## src/rtl/counter_modn_down_pkg.sv

```systemverilog
// Shared definitions for the counter_modn_down block.
//
// Contents:
//   state_e   - control FSM state encoding (IDLE, COUNT, DONE)
//   clamp_ld  - limits a requested load value to the top of the count range
//
// Optional feature macro used by the block: COUNTER_MODN_DOWN_RELOAD_EN
package counter_modn_down_pkg;

  typedef enum logic [1:0] {
    ST_IDLE  = 2'd0,
    ST_COUNT = 2'd1,
    ST_DONE  = 2'd2
  } state_e;

  // Returns n-1 when the requested value lies outside 0..n-1, else the value.
  // Callers zero-extend into 32 bits and truncate the result back to their
  // own count width, which keeps the helper usable for any modulus.
  function automatic logic [31:0] clamp_ld(input logic [31:0] val,
                                           input int unsigned n);
    logic [31:0] top;
    top = 32'(n - 1);
    if (val > top) return top;
    return val;
  endfunction

endpackage

```

## src/rtl/counter_modn_down_core.sv

```systemverilog
// Bare down-counter register with synchronous reset/clear, load and
// decrement enable, plus a zero flag.
//
// Ports:
//   clk    in   rising-edge clock
//   rst    in   synchronous active-high reset (q -> 0)
//   clr    in   synchronous clear, same effect as rst
//   load   in   load ld_val into the count (beats dec)
//   ld_val in   value to load, Bits wide
//   dec    in   decrement by one; ignored while the count is already 0
//   q      out  current count, registered
//   zero   out  combinational (q == 0)
module counter_modn_down_core
  import counter_modn_down_pkg::*;
#(
  parameter  int unsigned N    = 64,
  localparam int unsigned Bits = $clog2(N)
) (
  input  logic            clk,
  input  logic            rst,
  input  logic            clr,
  input  logic            load,
  input  logic [Bits-1:0] ld_val,
  input  logic            dec,
  output logic [Bits-1:0] q,
  output logic            zero
);

  logic [Bits-1:0] q_q;
  logic [Bits-1:0] q_d;

  // The zero guard means the core never wraps below 0 even if asked to.
  always_comb begin
    q_d = q_q;
    if (load) begin
      q_d = ld_val;
    end else if (dec && (q_q != '0)) begin
      q_d = q_q - Bits'(1);
    end
  end

  always_ff @(posedge clk) begin
    if (rst || clr) begin
      q_q <= '0;
    end else begin
      q_q <= q_d;
    end
  end

  assign q    = q_q;
  assign zero = (q_q == '0);

endmodule

```

## src/rtl/counter_modn_down.sv

```systemverilog
// Loadable mod-N down-counter / timer with a one-cycle completion pulse.
//
// A start in IDLE loads clamp(ld_val) and the counter then decrements on
// each en cycle while in COUNT. Reaching 0 passes through DONE for one cycle
// (done=1) and returns to IDLE. A load of 0 goes straight to DONE.
//
// Ports:
//   clk    in   rising-edge clock
//   rst    in   synchronous active-high reset
//   clr    in   synchronous clear, same effect as rst, beats start/en
//   start  in   load request, accepted only in IDLE
//   ld_val in   initial count (Bits wide), clamped to N-1
//   en     in   decrement enable, honoured only in COUNT
//   q      out  current count, registered
//   busy   out  high while in COUNT, registered
//   done   out  one-cycle completion pulse, registered
//   zero   out  combinational (q == 0)
//
// Optional feature: define COUNTER_MODN_DOWN_RELOAD_EN for periodic mode.
// The clamped load value is kept in a reload register; each time the count
// would step from 1 to 0 it is reloaded instead, done pulses, and the FSM
// stays in COUNT. Reload values of 0 or 1 behave one-shot. Periodic
// operation ends only via clr/rst.
module counter_modn_down
  import counter_modn_down_pkg::*;
#(
  parameter  int unsigned N    = 64,
  localparam int unsigned Bits = $clog2(N)
) (
  input  logic            clk,
  input  logic            rst,
  input  logic            clr,
  input  logic            start,
  input  logic [Bits-1:0] ld_val,
  input  logic            en,
  output logic [Bits-1:0] q,
  output logic            busy,
  output logic            done,
  output logic            zero
);

  state_e          state_q, state_d;
  logic            busy_q, busy_d;
  logic            done_q, done_d;
  logic            core_load;
  logic            core_dec;
  logic [Bits-1:0] core_val;
  logic [Bits-1:0] ld_clamped;
  logic [Bits-1:0] q_int;
  logic            zero_int;

`ifdef COUNTER_MODN_DOWN_RELOAD_EN
  logic [Bits-1:0] reload_q, reload_d;
`endif

  assign ld_clamped = Bits'(clamp_ld(32'(ld_val), N));

  counter_modn_down_core #(
    .N(N)
  ) u_core (
    .clk    (clk),
    .rst    (rst),
    .clr    (clr),
    .load   (core_load),
    .ld_val (core_val),
    .dec    (core_dec),
    .q      (q_int),
    .zero   (zero_int)
  );

  always_comb begin
    state_d   = state_q;
    core_load = 1'b0;
    core_dec  = 1'b0;
    core_val  = ld_clamped;
    done_d    = 1'b0;
`ifdef COUNTER_MODN_DOWN_RELOAD_EN
    reload_d  = reload_q;
`endif
    case (state_q)
      ST_IDLE: begin
        if (start) begin
          core_load = 1'b1;
`ifdef COUNTER_MODN_DOWN_RELOAD_EN
          reload_d  = ld_clamped;
`endif
          state_d   = (ld_clamped == '0) ? ST_DONE : ST_COUNT;
        end
      end
      ST_COUNT: begin
        if (en) begin
          if (q_int == Bits'(1)) begin
`ifdef COUNTER_MODN_DOWN_RELOAD_EN
            // Reload of 1 would pin q at 1 forever, so it finishes one-shot.
            if (reload_q > Bits'(1)) begin
              core_load = 1'b1;
              core_val  = reload_q;
              done_d    = 1'b1;
            end else begin
              core_dec  = 1'b1;
              state_d   = ST_DONE;
            end
`else
            core_dec = 1'b1;
            state_d  = ST_DONE;
`endif
          end else begin
            core_dec = 1'b1;
          end
        end
      end
      ST_DONE: begin
        state_d = ST_IDLE;
      end
      default: begin
        state_d = ST_IDLE;
      end
    endcase
    // done is registered alongside the state so it is high exactly while
    // the FSM sits in DONE (or on a periodic reload edge).
    if (state_d == ST_DONE) begin
      done_d = 1'b1;
    end
    busy_d = (state_d == ST_COUNT);
  end

  always_ff @(posedge clk) begin
    if (rst || clr) begin
      state_q <= ST_IDLE;
      busy_q  <= 1'b0;
      done_q  <= 1'b0;
    end else begin
      state_q <= state_d;
      busy_q  <= busy_d;
      done_q  <= done_d;
    end
  end

`ifdef COUNTER_MODN_DOWN_RELOAD_EN
  // Data-only register: it is always rewritten by the start that leads into
  // COUNT, so it needs no reset.
  always_ff @(posedge clk) begin
    reload_q <= reload_d;
  end
`endif

  assign q    = q_int;
  assign busy = busy_q;
  assign done = done_q;
  assign zero = zero_int;

endmodule

```

## config.mk

```make
export PLATFORM = asap7
export DESIGN_NAME = counter_modn_down
export DESIGN_NICKNAME = d
export VERILOG_FILES = /design/src/rtl/counter_modn_down_pkg.sv /design/src/rtl/counter_modn_down_core.sv /design/src/rtl/counter_modn_down.sv
export SDC_FILE = /design/constraint.sdc
export NUM_CORES = 1
export LEC_CHECK = 0
export BUFFER_PORTS_ARGS = -buffer_cell BUFx2_ASAP7_75t_R
export CORE_UTILIZATION = 25
export CORNER = BC
export CTS_CLUSTER_DIAMETER = 25
export CTS_CLUSTER_SIZE = 30
export DETAILED_ROUTE_END_ITERATION = 10
export SYNTH_ARGS = -nofsm -noshare
export SYNTH_HDL_FRONTEND = slang
export SYNTH_SLANG_ARGS = --single-unit
```

## constraint.sdc

```tcl
# times in ps, capacitances in fF
create_clock -name clk -period 520 [get_ports clk]
set_input_delay 156 -clock clk [delete_from_list [all_inputs] [get_ports clk]]
set_output_delay 156 -clock clk [all_outputs]
set_load 1 [all_outputs]
```

# Yosys cells after proc, flatten, opt, wreduce, memory -nomap -nowiden
# Index checks and enable logic that the tools add are counted.
# classes
add_sub_neg	1
eq_ne	4
n_mux	12
n_reduce_logical	7
# ops
operator	count
zero test 6 bit	2
2-to-1 mux 6 bit	2
2-to-1 mux 2 bit	4
== test 6 x 1 -> 1 bit (second input constant)	1
nonzero test 6 bit	1
subtractor 6 x 1 -> 6 bit (second input constant)	1
2-to-1 mux 1 bit	5
== test 2 x 1 -> 1 bit (second input constant)	2
case mux 2 bit (2 select lines)	1
== test 2 bit (second input constant)	1
zero test 2 bit	1
nonzero test 2 bit	1
logical AND 1 bit	1
logical OR 1 bit	1
# totals
ff_bits	10
in_bits	11
out_inout_bits	9

# Depth between registers and ports, before layout
# Gate-level depths: netlist of the first run.
# depth
ltp_word	6
depth_mapped	6
ltp_nobuf	4

# Cells and area by module
# A second synthesis of the first run with hierarchy kept.
# hier_totals
hier_cells	67
area_unflattened_um2	8.427
# modules_own_cells
module	instances	cells_each	area_per_inst_um2
counter_modn_down_core	1	49	6.474
counter_modn_down	1	18	1.954

# Worst setup path before layout of the first run
# OpenSTA, ideal clock, no wires.
# synth_path
kind	input to register
startpoint	in en
endpoint	reg u_core.q_q[1], in the netlist u_core.q[1]
arrival_time_ps	252.6
required_ps	512.7
slack_ps	260.1
stages	4
cell_sequence	NAND2x1 > AOI211x1 > OA221x2 > AO21x2
# synth_via
elab_chain_cells	4
# synth_rtl
element	line_no	source
from (decl)	counter_modn_down.sv:35	input logic en,
2-to-1 mux 1 bit	counter_modn_down.sv:91	if (en) begin
2-to-1 mux 1 bit	counter_modn_down.sv:80	case (state_q)
logical AND 1 bit	counter_modn_down_core.sv:37	end else if (dec && (q_q != '0)) begin
nonzero test 2 bit (no line)	n/a	
to (signal assigned)	counter_modn_down_core.sv:46	q_q <= q_d;
to (decl)	counter_modn_down_core.sv:29	logic [Bits-1:0] q_q;
# Every way passes these cells.
# A chain may end at the register's enable or synchronous reset.

# Worst setup path in the final report of the first run
# layout_path
startpoint	reg u_core.q_q[0], in the netlist u_core.q[0]
endpoint	out zero
# layout_via
elab_chain_cells	1
# layout_rtl
element	line_no	source
zero test 6 bit	counter_modn_down_core.sv:51	assign zero = (q_q == '0);
to (decl)	counter_modn_down.sv:39	output logic zero
# Every way passes these cells.

==> results of run 1 <==
stage by stage:
stage	worst slack, ps	hold WS, ps	power (mW)
6_report	214	51.1	0.0587
5_1_grt	210	53.5	0.0606
4_1_cts	215	50.6	0.0587
3_5_place_dp	233	49.8	0.0431
3_3_place_gp	235	50.1	0.0430
2_1_floorplan	260	47.4	0.0388
power groups by stage:
stage	registers [mW]	logic [mW]	clock network, mW
2_1_floorplan	0.0264	0.0124	0
3_3_place_gp	0.0271	0.0159	0
3_5_place_dp	0.0271	0.0160	0
4_1_cts	0.0264	0.0161	0.0162
5_1_grt	0.0265	0.0167	0.0174
6_report	0.0264	0.0160	0.0163
sequential cells by signal, indices dropped and copies added (netlist names):
register	flops
u_core.q	6
state_q	1
done	1
critical path: stages (launching register included):
cell	delay [ps]
DFFHQNx1	56
AND5x2	34
AND2x2	17
BUFx2	13
per-layer routing:
layer	vias up	share of wire [%]	global-route usage (%)
M2	382	38	9.04
M4	13	12	2.48
M6	0	0	0
M3	41	41	6.77
M5	0	6.9	2.86
M1	293	-	-
M7	-	0	0
path summary, 6_finish.rpt:
check	endpoint	cells past startpoint	slack (ps)
hold / removal	u_core.q[5]	1	51
setup / recovery	zero	3	214
setup reg to reg	u_core.q[1]	4	313
hold reg to reg	u_core.q[5]	1	51
kinds of logic (layout without fill, tap and decap cells):
group	after synthesis	after routing
buffers and inverters	15	32
flip-flops	8	8
AND/OR/NAND/NOR	32	32
AO/OA/AOI/OAI	17	17
synth_stat cells, types with 2 or more instances:
master,instances,area [µm²]
AO21x1,3,0.262
OR3x1,2,0.175
AND2x2,4,0.350
INVx1,10,0.437
OR2x2,2,0.175
OA21x2,3,0.306
OR4x1,3,0.306
AND3x1,8,0.700
BUFx2,4,0.292
DFFHQNx1,8,2.33
OAI21x1,2,0.233
NOR2x1,3,0.262
NAND2x1,3,0.262
AOI211x1,5,0.875
layout make-up:
cell class	count	area (µm²)
Clock buffer	3	0.219
Fill cell	169	22.0
Inverter	10	0.437
Multi-Input combinational cell	49	5.51
Sequential cell	8	2.33
Tap cell	42	1.22
Timing Repair Buffer	19	1.39
==> impl_metrics.py, run 1 <==
metrics = {
    "status": {
        "status": "complete, no violations",
    },
    "layout": {
        "postLayoutCellArea_um2": 11.1,
        "stdcell_count": 131,
        "final_util_pct": 33.6,
        "syn_to_final_growth_pct": 27.4,
        "layout_commonest_cell": "BUFx2",
        "fin_nets": 102,
        "drive_gt1_share_pct": 41.6,
        "num_antenna_cells": 0,
        "final_cell_mix": "BUFx2 (22), INVx1 (10), AND3x1 (8), DFFHQNx1 (8), AOI211x1 (5)",
    },
    "timing": {
        "hold_viol": 0,
        "max_freq_ghz": 3.27,
        "tns_ps": 0,
        "worst_slew_pin_slew_ps": 88.7,
        "period_minus_slack_ps": 306,
        "slew_viol_final": 0,
        "layout_worst_path_cycle_share_pct": 58.8,
        "setup_viol_count_final": 0,
        "max_slew_margin_pct": 72.3,
        "fin_skew_ps": 1.22,
        "rsz0062_at_grt": "false",
    },
    "routing": {
        "vias_per_cell": 5.56,
        "drc": 0,
        "wl_m4_um": 23,
        "firstDrtPassIters": 2,
        "wl_m3_um": 78,
        "drt-initial-drc-count": 21,
        "wl_per_cell_um": 1.44,
        "ant_nets": 0,
        "wirelength_um": 188,
        "m2_length_um": 72,
        "num_vias": 729,
    },
    "synthesis": {
        "avgSynthCellArea_um2": 0.121,
        "async_flop_share_pct": 0,
        "netlist_area_um2": 8.72,
        "synth_nets": 83,
        "synth_compound_area_share_pct": 25.8,
        "synthFlopType": "DFFHQNx1",
        "synth_cell_types": 26,
        "synth-simple-area-share_pct": 37.5,
        "synthXorXnorAreaFrac_pct": 0,
        "yosysSeqAreaShare_pct": 26.8,
        "ys_warn_count": 1,
        "syn_inst": 72,
        "synth_seq_cells": 8,
        "synth_comb_area_leader": "simple AND/OR/NAND/NOR gates",
        "synthAdderAreaFrac_pct": 0,
    },
    "pwr": {
        "powerDensity_mw_per_mm2": 5280,
        "switching_power_uw": 17.9,
        "pwr-share-seq_pct": 45.0,
        "combPwrFrac_pct": 27.2,
        "pwr-share-clk_pct": 27.8,
        "peakVddDrop_mv": 1.60,
        "switching_share_pct": 30.4,
        "leakagePower_nw": 6.32,
        "p_int_uw": 40.8,
    },
    "clocking": {
        "cts_made_buffers": 3,
        "cts_tree": "built",
        "cts_sinks": 8,
        "ctsResizeCount": 0,
        "cts_buffer_depth": 2,
        "clock_latency_ps": 28,
        "htreeDepth": 1,
        "clockRootBuffer": "BUFx2",
        "ctsHoldBuffers": 0,
        "clkTransAtPathRegs_ps": 12,
        "postCtsSetupBuffers": 0,
    },
    "place": {
        "gp_congestion": 0.458,
        "place_inst": 128,
        "io_buffers": 19,
        "place_area_um2": 10.9,
        "hpwl_um": 146,
    },
    "worst_setup_path": {
        "critPathKind": "flop to output port",
        "required_ps": 364,
        "r2r-start": "u_core.q[0]",
        "crit_fanout": 8,
        "start_kind": "flop",
        "cp_data_arrival_time_ps": 150,
        "crit_start": "u_core.q[0]",
        "worst_setup_path_end_kind": "output port",
    },
    "min_path": {
        "hp-start": "u_core.q[5]",
        "worstHoldPathType": "flop to flop",
    },
    "floorplan": {
        "die_h_um": 7.91,
        "coreArea_um2": 33.1,
        "start_util_pct": 26.4,
        "io_pins": 20,
        "die-area_um2": 62.5,
        "rows": 21,
        "die_width_um": 7.91,
    },
    "grt": {
        "grt_pass1_vias": 692,
        "grt_pass1_wl_um": 310,
        "grt.total_usage_pct": 4.22,
        "grt_max_degree": 14,
        "grt.overflow.total": 0,
    },
    "job": {
        "maxCapViolations": 0,
    },
}
No activity file was read; power rests on OpenSTA's default activity.
==> run 2, diff against run 1 <==
--- a/config.mk
+++ b/config.mk
@@ -5,6 +5,7 @@
 export SDC_FILE = /design/constraint.sdc
 export NUM_CORES = 1
 export LEC_CHECK = 0
+export ABC_AREA = 1
 export BUFFER_PORTS_ARGS = -buffer_cell BUFx2_ASAP7_75t_R
 export CORE_UTILIZATION = 25
 export CORNER = BC
==> constraint.sdc (replaced) <==
# times in ps, capacitances in fF
create_clock -name clk -period 263 [get_ports clk]
set_input_delay 78.9 -clock clk [delete_from_list [all_inputs] [get_ports clk]]
set_output_delay 78.9 -clock clk [all_outputs]
set_load 1 [all_outputs]
==> impl_metrics.py, run 2 <==
metrics = {
    "status": {
        "status": "complete, no violations",
    },
    "routing": {
        "vias_per_cell": 4.61,
        "firstDrtPassIters": 2,
        "wl_per_cell_um": 1.22,
        "drt-initial-drc-count": 12,
        "m2_length_um": 61,
        "wl_m3_um": 89,
        "drc": 0,
        "wirelength_um": 182,
        "ant_nets": 0,
        "num_vias": 687,
        "wl_m4_um": 17,
    },
    "synthesis": {
        "synth_seq_cells": 8,
        "netlist_area_um2": 10.1,
        "synth_cell_types": 19,
        "yosysSeqAreaShare_pct": 23.1,
        "synthFlopType": "DFFHQNx1",
        "synth_top_cell_area_share_pct": 23.1,
        "ys_warn_count": 1,
        "ys_top_cells_by_area": "DFFHQNx1 (23%), OAI21x1 (14%), NOR2x1 (11%)",
        "avgSynthCellArea_um2": 0.123,
        "async_flop_share_pct": 0,
        "synth_commonest_cells": "NOR2x1 (13), OAI21x1 (12), INVx1 (10), NAND2x1 (10), DFFHQNx1 (8)",
        "synth_nets": 93,
        "syn_inst": 82,
        "synth_top_area_cell": "DFFHQNx1",
        "yosysMostFrequentCell": "NOR2x1",
    },
    "timing": {
        "hold_viol": 0,
        "period_minus_slack_ps": 216,
        "rsz0062_at_grt": "false",
        "max_freq_ghz": 4.62,
        "max_slew_margin_pct": 83.3,
        "tns_ps": 0,
        "fin_skew_ps": 1.18,
        "worst_slew_pin_slew_ps": 53.6,
        "setup_viol_count_final": 0,
        "layout_worst_path_cycle_share_pct": 82.3,
        "slew_viol_final": 0,
    },
    "layout": {
        "multiInputGateArea_um2": 6.95,
        "fin_nets": 116,
        "layout_commonest_cell": "BUFx2",
        "largest_register_ffs": 6,
        "fillers": 201,
        "final_cell_mix": "BUFx2 (22), NOR2x1 (13), OAI21x1 (12)",
        "num_antenna_cells": 0,
        "syn_to_final_growth_pct": 27.8,
        "drive_gt1_share_pct": 37.9,
        "seq_area_um2": 2.33,
    },
    "clocking": {
        "cts_buffer_depth": 2,
        "clock_latency_ps": 28,
        "clockRootBuffer": "BUFx2",
        "ctsHoldBuffers": 0,
        "postCtsSetupBuffers": 0,
        "ctsResizeCount": 0,
        "cts_tree": "built",
        "htreeDepth": 1,
        "cts_made_buffers": 3,
        "clkTransAtPathRegs_ps": 11,
        "cts_sinks": 8,
    },
    "job": {
        "maxCapViolations": 0,
    },
    "grt": {
        "grt_pass1_wl_um": 320,
        "grt.total_usage_pct": 3.81,
        "grt_max_degree": 12,
        "grt.overflow.total": 0,
        "grt_pass1_vias": 733,
    },
    "worst_setup_path": {
        "required_ps": 184,
        "crit_start": "u_core.q[1]",
        "cp_data_arrival_time_ps": 138,
        "start_kind": "flop",
        "r2r_cells": 6,
        "crit_fanout": 5,
        "worst_setup_path_end_kind": "output port",
        "r2r-start": "u_core.q[1]",
        "critPathKind": "flop to output port",
        "rr_endpoint": "u_core.q[3]",
        "regToRegSetupSlack_ps": 102,
        "endpoint": "zero",
    },
    "pwr": {
        "combPwrFrac_pct": 37.8,
        "fin_total_pwr_uw": 133,
        "pwr-share-clk_pct": 23.0,
        "switching_share_pct": 37.2,
        "leakagePower_nw": 7.14,
        "powerDensity_mw_per_mm2": 10300,
        "pwr-share-seq_pct": 39.2,
        "switching_power_uw": 49.7,
        "p_int_uw": 83.7,
        "peakVddDrop_mv": 1.47,
    },
    "floorplan": {
        "coreArea_um2": 39.2,
        "io_pins": 20,
        "rows": 23,
        "die_width_um": 8.35,
        "start_util_pct": 25.7,
        "die-area_um2": 69.8,
        "die_h_um": 8.35,
    },
    "place": {
        "gp_congestion": 0.472,
        "hpwl_um": 165,
        "io_buffers": 19,
    },
    "min_path": {
        "worstHoldPathType": "flop to flop",
    },
}
-- run 2: cell types whose count changed in the layout (fill, tap and decap cells not counted), sizes merged, moves of 4 or more --
| cell | change |
|---|---|
| NOR2 | +15 |
| OAI21 | +10 |
| AO21 | -4 |
| NAND2 | +10 |
| AND3 | -8 |
| AOI21 | +7 |
| AOI211 | -5 |
-- run 2: power by group through the flow --
stage	sequential, mW	clock (mW)	combinational, mW
after floorplan	0.0534	0	0.0409
after global placement	0.0536	0	0.0510
after detailed placement	0.0537	0	0.0510
after CTS	0.0523	0.0320	0.0510
after global routing	0.0524	0.0333	0.0530
final	0.0523	0.0307	0.0503
-- run 2: area by class of cell --
type / count / area share [%]
inverter: 13 / 5.09
multi-input combinational: 60 / 54.0
clock buffer: 3 / 1.70
sequential: 8 / 18.1
tap: 46 / 10.4
timing repair buffer: 19 / 10.7
-- run 2: worst min-delay path by stage --
stage	startpoint	endpoint	cells after the start
after CTS	u_core.q[5]	u_core.q[5]	3
after floorplan	u_core.q[5]	u_core.q[5]	3
after global placement	u_core.q[5]	u_core.q[5]	3
final	u_core.q[5]	u_core.q[5]	3
after detailed placement	u_core.q[5]	u_core.q[5]	3
after global routing	u_core.q[5]	u_core.q[5]	3
-- run 2: per-stage QoR --
| step | cell area (µm²) | hold slack, ps | cells | setup WS, ps | util [%] |
|---|---|---|---|---|---|
| CTS | 12.9 | 58.3 | 149 | 45.7 | 32.9 |
| detailed placement | 12.7 | 58.0 | 146 | 70.8 | 32.3 |
| global placement | 12.7 | 56.9 | 146 | 71.2 | 32.3 |
| floorplan | 10.1 | 56.9 | 82 | 89.1 | - |
| global route | 12.9 | 61.9 | 149 | 41.3 | 32.9 |
| finish | 12.9 | 57.5 | 149 | 46.5 | 32.9 |
-- run 2: layer usage --
layer  GRT usage (%)  share of wire [%]  vias to the layer above
M1                 -                  -                      301
M2              6.75                 34                      336
M3              7.64                 49                       33
M4              2.42                9.3                       17
M5              1.97                7.7                        0
M6                 0                  0                        0
M7                 0                  0                        -
-- run 2: kinds of logic (layout without fill, tap and decap cells) --
logic type,count (synthesis),count (layout),share of synthesized area [%]
buffers and inverters,14,35,7.95
and+or+nand+nor,38,38,42.8
DFF,8,8,23.1
xor gates and xnor gates,2,2,3.18
AOI/OAI and AO/OA,20,20,23.0
-- run 2: worst max-delay path, stage by stage (launching register included) --
cell,delay [ps]
DFFHQNx1,50
NAND2x2,27
NOR3x2,13
BUFx2,17
==> run 3, diff against run 2 <==
==> constraint.sdc (replaced) <==
# times in ps, capacitances in fF
create_clock -name clk -period 185 [get_ports clk]
set_input_delay 55.5 -clock clk [delete_from_list [all_inputs] [get_ports clk]]
set_output_delay 55.5 -clock clk [all_outputs]
set_load 1 [all_outputs]
==> impl_metrics.py, run 3 (synthesized netlist as in run 2, its figures left out) <==
metrics = {
    "status": {
        "status": "complete, no violations",
    },
    "pwr": {
        "peakVddDrop_mv": 2.73,
        "powerDensity_mw_per_mm2": 14700,
        "fin_total_pwr_uw": 201,
        "leakagePower_nw": 8.11,
    },
    "layout": {
        "postLayoutCellArea_um2": 13.7,
        "final_cell_mix": "BUFx2 (22), NOR2x1 (13), OAI21x1 (12)",
        "drive_gt1_share_pct": 44.6,
        "fin_nets": 125,
        "layout_commonest_cell": "BUFx2",
        "stdcell_count": 158,
        "largest_register_ffs": 6,
        "syn_to_final_growth_pct": 35.8,
        "fillers": 212,
        "num_antenna_cells": 0,
    },
    "routing": {
        "vias_per_cell": 4.73,
        "drt-initial-drc-count": 14,
        "num_vias": 747,
        "ant_nets": 0,
        "firstDrtPassIters": 2,
        "drc": 0,
        "wl_per_cell_um": 1.27,
        "wirelength_um": 201,
    },
    "job": {
        "maxCapViolations": 0,
    },
    "timing": {
        "slew_viol_final": 0,
        "setup_viol_count_final": 0,
        "hold_viol": 0,
        "tns_ps": 0,
        "period_minus_slack_ps": 181,
        "fin_skew_ps": 1.26,
        "max_slew_margin_pct": 83.1,
        "rsz0062_at_grt": "false",
        "layout_worst_path_cycle_share_pct": 97.9,
        "worst_slew_pin_slew_ps": 54.1,
        "max_freq_ghz": 5.52,
    },
    "place": {
        "io_buffers": 19,
        "place_area_um2": 12.8,
        "hpwl_um": 171,
        "place_inst": 147,
        "gp_congestion": 0.470,
    },
    "worst_setup_path": {
        "critPathKind": "flop to output port",
        "worst_setup_path_end_kind": "output port",
        "crit_fanout": 3,
        "start_kind": "flop",
        "cp_data_arrival_time_ps": 126,
        "required_ps": 130,
    },
    "grt": {
        "grt.overflow.total": 0,
        "grt_max_degree": 12,
        "grt_pass1_vias": 794,
        "grt_pass1_wl_um": 332,
        "grt.total_usage_pct": 3.96,
    },
    "floorplan": {
        "die_width_um": 8.35,
        "rows": 23,
        "coreArea_um2": 39.2,
        "io_pins": 20,
        "die-area_um2": 69.8,
        "start_util_pct": 25.7,
        "die_h_um": 8.35,
    },
    "clocking": {
        "clock_latency_ps": 28,
        "cts_buffer_depth": 2,
        "cts_tree": "built",
        "clockRootBuffer": "BUFx2",
        "cts_made_buffers": 3,
        "htreeDepth": 1,
        "cts_sinks": 8,
        "ctsHoldBuffers": 0,
        "clkTransAtPathRegs_ps": 12,
    },
    "min_path": {
        "worstHoldPathType": "input pin to flop",
    },
}
==> run 3: cell type report <==
type | instances | area [µm²] | area share [%]
Clock buffer | 3 | 0.219 | 1.60
Inverter | 13 | 0.656 | 4.79
Timing Repair Buffer | 28 | 2.17 | 15.9
Tap cell | 46 | 1.34 | 9.79
Sequential cell | 8 | 2.36 | 17.2
Multi-Input combinational cell | 60 | 6.95 | 50.7
==> run 3: what timing repair did <==
action	CTS	global route
setup buffers	4	4
gates resized for setup	1	1
pin swaps	3	1
setup endpoints to repair	1	1
==> run 3: where the power goes <==
| group | internal (mW) | switching [mW] |
|---|---|---|
| Sequential | 0.0698 | 0.00414 |
| Clock | 0.0218 | 0.0243 |
| Combinational | 0.0341 | 0.0468 |
==> run 3: worst paths after layout <==
path                               endpoint         from  cells after the start  slack [ps]
worst max-delay path                   zero  u_core.q[0]                      3           4
worst min-delay path            u_core.q[5]    ld_val[5]                      4          55
worst max register to register  u_core.q[0]  u_core.q[0]                      7          20
worst min register to register  u_core.q[5]  u_core.q[5]                      3          57
==> run 3: through the flow <==
step / hold slack [ps] / util, % / worst slack (ps)
2_1_floorplan: 56.9 / - / 31.0
3_3_place_gp: 56.8 / 32.5 / 16.7
3_5_place_dp: 57.1 / 32.5 / 15.7
4_1_cts: 54.8 / 34.0 / 1.56
5_1_grt: 56.5 / 34.9 / 0.0984
6_report: 55.1 / 34.9 / 3.80
==> run 3: critical path: stages (launching register included) <==
cell and delay [ps]:
DFFHQNx2 49, NAND2x2 17, NOR3x2 13, BUFx2 17
==> run 3: per-layer routing <==
metal	wire length (µm)	global-route usage [%]	part of all wire (%)	vias up
M7	0	0	0	-
M6	0	0	0	0
M5	15	2.29	7.5	0
M4	14	1.57	7.0	17
M3	100	8.11	50	32
M2	71	7.46	35	379
M1	-	-	-	319
